==> config.mk <==
export PLATFORM = asap7
export DESIGN_NAME = alu_arbiter
export DESIGN_NICKNAME = d
export VERILOG_FILES = /design/src/rtl/alu_arbiter.sv
export SDC_FILE = /design/constraint.sdc
export NUM_CORES = 1
export LEC_CHECK = 0
export ABC_AREA = 1
export BUFFER_PORTS_ARGS = -buffer_cell BUFx2_ASAP7_75t_R
export CORE_ASPECT_RATIO = 1.2
export CORE_UTILIZATION = 45
export CORNER = BC
export DETAILED_ROUTE_END_ITERATION = 7
export PLACE_DENSITY = 0.68
export SLEW_MARGIN = 20
export SYNTH_ARGS = -nofsm -noshare
export SYNTH_HDL_FRONTEND = slang
export SYNTH_SLANG_ARGS = --single-unit
==> constraint.sdc <==
# times in ps, capacitances in fF
create_clock -name clk -period 310 [get_ports clk]
set_input_delay 77.5 -clock clk [delete_from_list [all_inputs] [get_ports clk]]
set_output_delay 77.5 -clock clk [all_outputs]
set_load 5 [all_outputs]
==> src/rtl/alu_arbiter.sv <==
// Two-requester arbiter in front of a small 4-bit ALU with a 4-cycle restoring divider.
// Define ALU_ARB_RR_EN for round-robin arbitration; the default build uses fixed priority.
module alu_arbiter (
    input  logic       clk,
    input  logic       rst,
    input  logic [1:0] req_valid,
    output logic [1:0] req_ready,
    input  logic [3:0] req_a0,
    input  logic [3:0] req_b0,
    input  logic [1:0] req_s0,
    input  logic [3:0] req_a1,
    input  logic [3:0] req_b1,
    input  logic [1:0] req_s1,
    output logic       rsp_valid,
    input  logic       rsp_ready,
    output logic       rsp_id,
    output logic [7:0] rsp_y,
    output logic       rsp_err,
    output logic       busy
);

    // state | meaning
    // IDLE  | waiting for a request, req_ready may be asserted
    // EXEC  | single-cycle add/sub/mul
    // DIV   | restoring divide, one quotient bit per cycle
    // DONE  | result presented until rsp_ready
    typedef enum logic [1:0] {IDLE, EXEC, DIV, DONE} state_t;

    state_t     state;
    logic [3:0] op_a;
    logic [3:0] op_b;
    logic [1:0] op_s;
    logic       op_id;
    logic [1:0] div_cnt;
    logic [3:0] div_rem;
    logic [3:0] div_quo;
    logic [1:0] grant;
    logic       accept;
    logic       sel;
    logic [7:0] exec_y;
    logic [4:0] rem_sh;
    logic       rem_ge;
    logic [4:0] rem_nx;
    logic [3:0] quo_nx;

`ifdef ALU_ARB_RR_EN
    logic last_grant;

    always_comb begin
        grant = req_valid;
        if (req_valid == 2'b11)
            grant = last_grant ? 2'b01 : 2'b10;
    end
`else
    always_comb begin
        grant = 2'b00;
        if (req_valid[0])
            grant = 2'b01;
        else if (req_valid[1])
            grant = 2'b10;
    end
`endif

    assign req_ready = (state == IDLE && !rst) ? grant : 2'b00;
    assign accept    = |req_ready;
    assign sel       = req_ready[1];
    assign busy      = (state != IDLE);

    always_comb begin
        exec_y = 8'h00;
        case (op_s)
            2'b00:   exec_y = {3'b000, {1'b0, op_a} + {1'b0, op_b}};
            2'b01:   exec_y = {4'h0, op_a} - {4'h0, op_b};
            2'b10:   exec_y = {4'h0, op_a} * {4'h0, op_b};
            default: exec_y = 8'h00;
        endcase
    end

    // Dividend bits shift out of div_quo's top while quotient bits shift in at the bottom.
    always_comb begin
        rem_sh = {div_rem, div_quo[3]};
        rem_ge = (rem_sh >= {1'b0, op_b});
        rem_nx = rem_ge ? (rem_sh - {1'b0, op_b}) : rem_sh;
        quo_nx = {div_quo[2:0], rem_ge};
    end

    always_ff @(posedge clk) begin
        if (rst) begin
            state     <= IDLE;
            rsp_valid <= 1'b0;
            rsp_y     <= 8'h00;
            rsp_id    <= 1'b0;
            rsp_err   <= 1'b0;
            div_cnt   <= 2'd0;
            div_rem   <= 4'h0;
            div_quo   <= 4'h0;
            op_a      <= 4'h0;
            op_b      <= 4'h0;
            op_s      <= 2'b00;
            op_id     <= 1'b0;
`ifdef ALU_ARB_RR_EN
            last_grant <= 1'b1;
`endif
        end else begin
            case (state)
                IDLE: begin
                    if (accept) begin
                        op_a    <= sel ? req_a1 : req_a0;
                        op_b    <= sel ? req_b1 : req_b0;
                        op_s    <= sel ? req_s1 : req_s0;
                        op_id   <= sel;
                        div_cnt <= 2'd0;
                        div_rem <= 4'h0;
                        div_quo <= sel ? req_a1 : req_a0;
`ifdef ALU_ARB_RR_EN
                        last_grant <= sel;
`endif
                        if ((sel ? req_s1 : req_s0) == 2'b11)
                            state <= DIV;
                        else
                            state <= EXEC;
                    end
                end
                EXEC: begin
                    rsp_y     <= exec_y;
                    rsp_err   <= 1'b0;
                    rsp_id    <= op_id;
                    rsp_valid <= 1'b1;
                    state     <= DONE;
                end
                DIV: begin
                    div_rem <= rem_nx[3:0];
                    div_quo <= quo_nx;
                    div_cnt <= div_cnt + 2'd1;
                    if (div_cnt == 2'd3) begin
                        rsp_y     <= (op_b == 4'h0) ? 8'h00 : {4'h0, quo_nx};
                        rsp_err   <= (op_b == 4'h0);
                        rsp_id    <= op_id;
                        rsp_valid <= 1'b1;
                        state     <= DONE;
                    end
                end
                DONE: begin
                    if (rsp_ready) begin
                        rsp_valid <= 1'b0;
                        state     <= IDLE;
                    end
                end
                default: state <= IDLE;
            endcase
        end
    end

endmodule

==> results.cfg <==
[global_routing]
grt.m3_usage_pct = 16.58
grt-ovfl-total = 0
use_m4_pct = 2.453
grt_pass1_vias = 2796
grt_pass1_wl_mm = 1.283
grtUsagem2_pct = 15.57
grtUsageTotal_pct = 7.578
grt_max_degree = 20
busiest_layer = M3

[clock_tree]
cts_tree = built
h-tree-depth = 2
path_clk_slew_ps = 26
numClockSinks = 34
insertion_delay_ps = 39
cts-root-buf = BUFx2
cts_hold_buf = 0
cts_made_buffers = 5
cts.path.max_buffers = 2

[power]
p_leak_nw = 29.32
power.density_nw_per_um2 = 20360
ir_worst_vdd_uv = 4315

[setup_path]
crit_path_end_kind = flip-flop
required_ps = 341
crit_slowest_cell = DFFHQNx2
critPathBufInv = 2
reg2reg_to = rsp_y[6]
crit_chain = NOR2x2, XOR2x2, XNOR2x2, FAx1, INVx1, FAx1, BUFx3, AOI21x1, NAND2x1, NAND3x1, AOI21x1, OAI21x1, AOI21x1
crit_top_cell = AOI21x1
crit_start = op_b[2]
cp.depth = 13
cp.arrival_ps = 322
start_kind = flip-flop
crit_family = adder cells
endpoint = rsp_y[6]
r2r_slack_ps = 18
rr_startpoint = op_b[2]
reg2regPathDepth = 13
crit_type = reg -> reg
critical-path-max-stage-delay_ps = 52
path_max_fanout = 4

[synth]
yosys_warnings = 1
synthTopCellsByArea = DFFHQNx1 25%, NAND2x1 7.4%, OA21x2 7.3%, NOR2x1 6.3%, AO21x1 6.1%
yosysTopAreaCell = DFFHQNx1
ys_types = 32
synth-seq-cells = 34
synth_area_um2 = 40.39
syn_area_per_cell_um2 = 0.1151
synth_top_area_share_pct = 24.55
synth_cells = 351
yosysSeqAreaShare_pct = 24.55
synth_nets = 385

[timing]
max_freq_mhz = 3430
setup_viol = 0
tightestPinTransition_ps = 87.37
finalMaxSlewViolations = 0
skew_ps = 4.290
hold_viol = 0
fin_crit_ps = 291.5
max_slew_margin_pct = 72.70
fin_setup_tns_ps = 0
fin_crit_sh_pct = 94.05
hold_slack_ps = 42.24
rsz0062_at_grt = false

[status]
status = finished clean

[min_path]
hold_class = reg -> reg
worstHoldStart = div_cnt[1]

[cells_and_area]
drive_gt1_share_pct = 36.16
nets = 435
final_common_cell = INVx1
diodes = 0
layout_common_cells = 54 x INVx1, 43 x BUFx2, 34 x NAND2x1
syn_to_final_growth_pct = 15.41
n_fill_cell = 501

[run]
maxCapViolations = 0

[floorplanning]
coreArea_um2 = 88.09
die_h_um = 12.38
row_count = 38
start_util_pct = 45.85
die_area_um2 = 131.8
die_w_um = 10.65
io_pins = 39

[routing]
drtAntennaViolNets = 0
drcViolationCount = 0
num_vias = 2909
routedWlPerCell_um = 1.602
drt-total-wl_um = 764
drt_iter0_markers = 67
via_per_inst = 6.099
firstDrtPassIters = 3

[place]
hpwl_um = 632.2
portBuffers = 38
place_congestion = 0.5396
per-layer routing:
metal,up-vias,wire [µm]
M7,-,0
M6,0,0
M5,0,21
M4,21,50
M3,119,400
M2,1557,291
M1,1212,-
state kept, by name (all words and copies together), names as in the netlist:
signal	flops
op_a	4
op_id	1
rsp_id	1
state	2
div_cnt	2
rsp_err	1
rsp_y	8
rsp_valid	1
div_rem	4
op_s	2
op_b	4
div_quo	4
cell families after synthesis:
logic type | share of synthesized area (%)
flops | 24.55
fa+ha+maj | 4.874
buf+inv | 10.40
simple gates | 24.44
xor+xnor | 6.426
compound gates | 29.31
per-stage QoR:
step                      cells  power (mW)  cell area, µm²  setup slack [ps]  utilization [%]
after CTS                   476      0.9529           46.52             4.382            52.81
after global routing        477      0.9831           46.61             5.180            52.91
final                       477      0.9491           46.61             18.46            52.91
after detailed placement    468      0.8320           45.61            -7.319            51.77
after global placement      468      0.8306           45.61            -1.068            51.77
after floorplan             351      0.7550           40.40            -8.795                -
timing repair:
| action | CTS | global route |
|---|---|---|
| setup buffers | 1 | 1 |
| gates resized for setup | 0 | 0 |
| pin swaps | 1 | 1 |
| hold endpoints to repair | 0 | 0 |
| endpoints found under the setup margin | 4 | 3 |
area by class of cell:
class / count / area (µm²) / area share, %
inverter: 62 / 2.843 / 6.099
tap: 76 / 2.216 / 4.754
timing repair buffer: 58 / 4.520 / 9.697
clock buffer: 7 / 0.8311 / 1.783
multi-input combinational: 240 / 26.27 / 56.37
sequential: 34 / 9.929 / 21.30
report_power, final:
group	internal, mW	switching [mW]
Combinational	0.238	0.314
Clock	0.0652	0.0571
Sequential	0.239	0.0367
synthesized netlist by cell type, drive strengths merged:
| cell | count |
|---|---|
| NOR2 | 32 |
| AND3 | 14 |
| XOR2 | 12 |
| XNOR2 | 4 |
| MAJ | 1 |
| OR4 | 4 |
| AO32 | 4 |
| NAND3 | 3 |
| DFFHQN | 34 |
| INV | 62 |
| OR2 | 2 |
| AND4 | 1 |
| AND2 | 14 |
| NAND2 | 36 |
| AOI21 | 21 |
| AOI211 | 2 |
| FA | 9 |
| BUF | 15 |
| AO21 | 28 |
| AO22 | 1 |
| OA21 | 29 |
| AOI221 | 4 |
| OA211 | 5 |
| OAI21 | 14 |
how the worst min path moves through the flow:
stage	endpoint	slack, ps	depth (start not counted)
CTS	div_quo[0]	42	1
detailed placement	div_quo[0]	41	1
floorplan	div_quo[0]	39	1
global placement	div_cnt[1]	41	1
global route	div_quo[0]	43	1
finish	div_cnt[1]	42	1
Note: power is estimated with default switching activity, not from simulation.
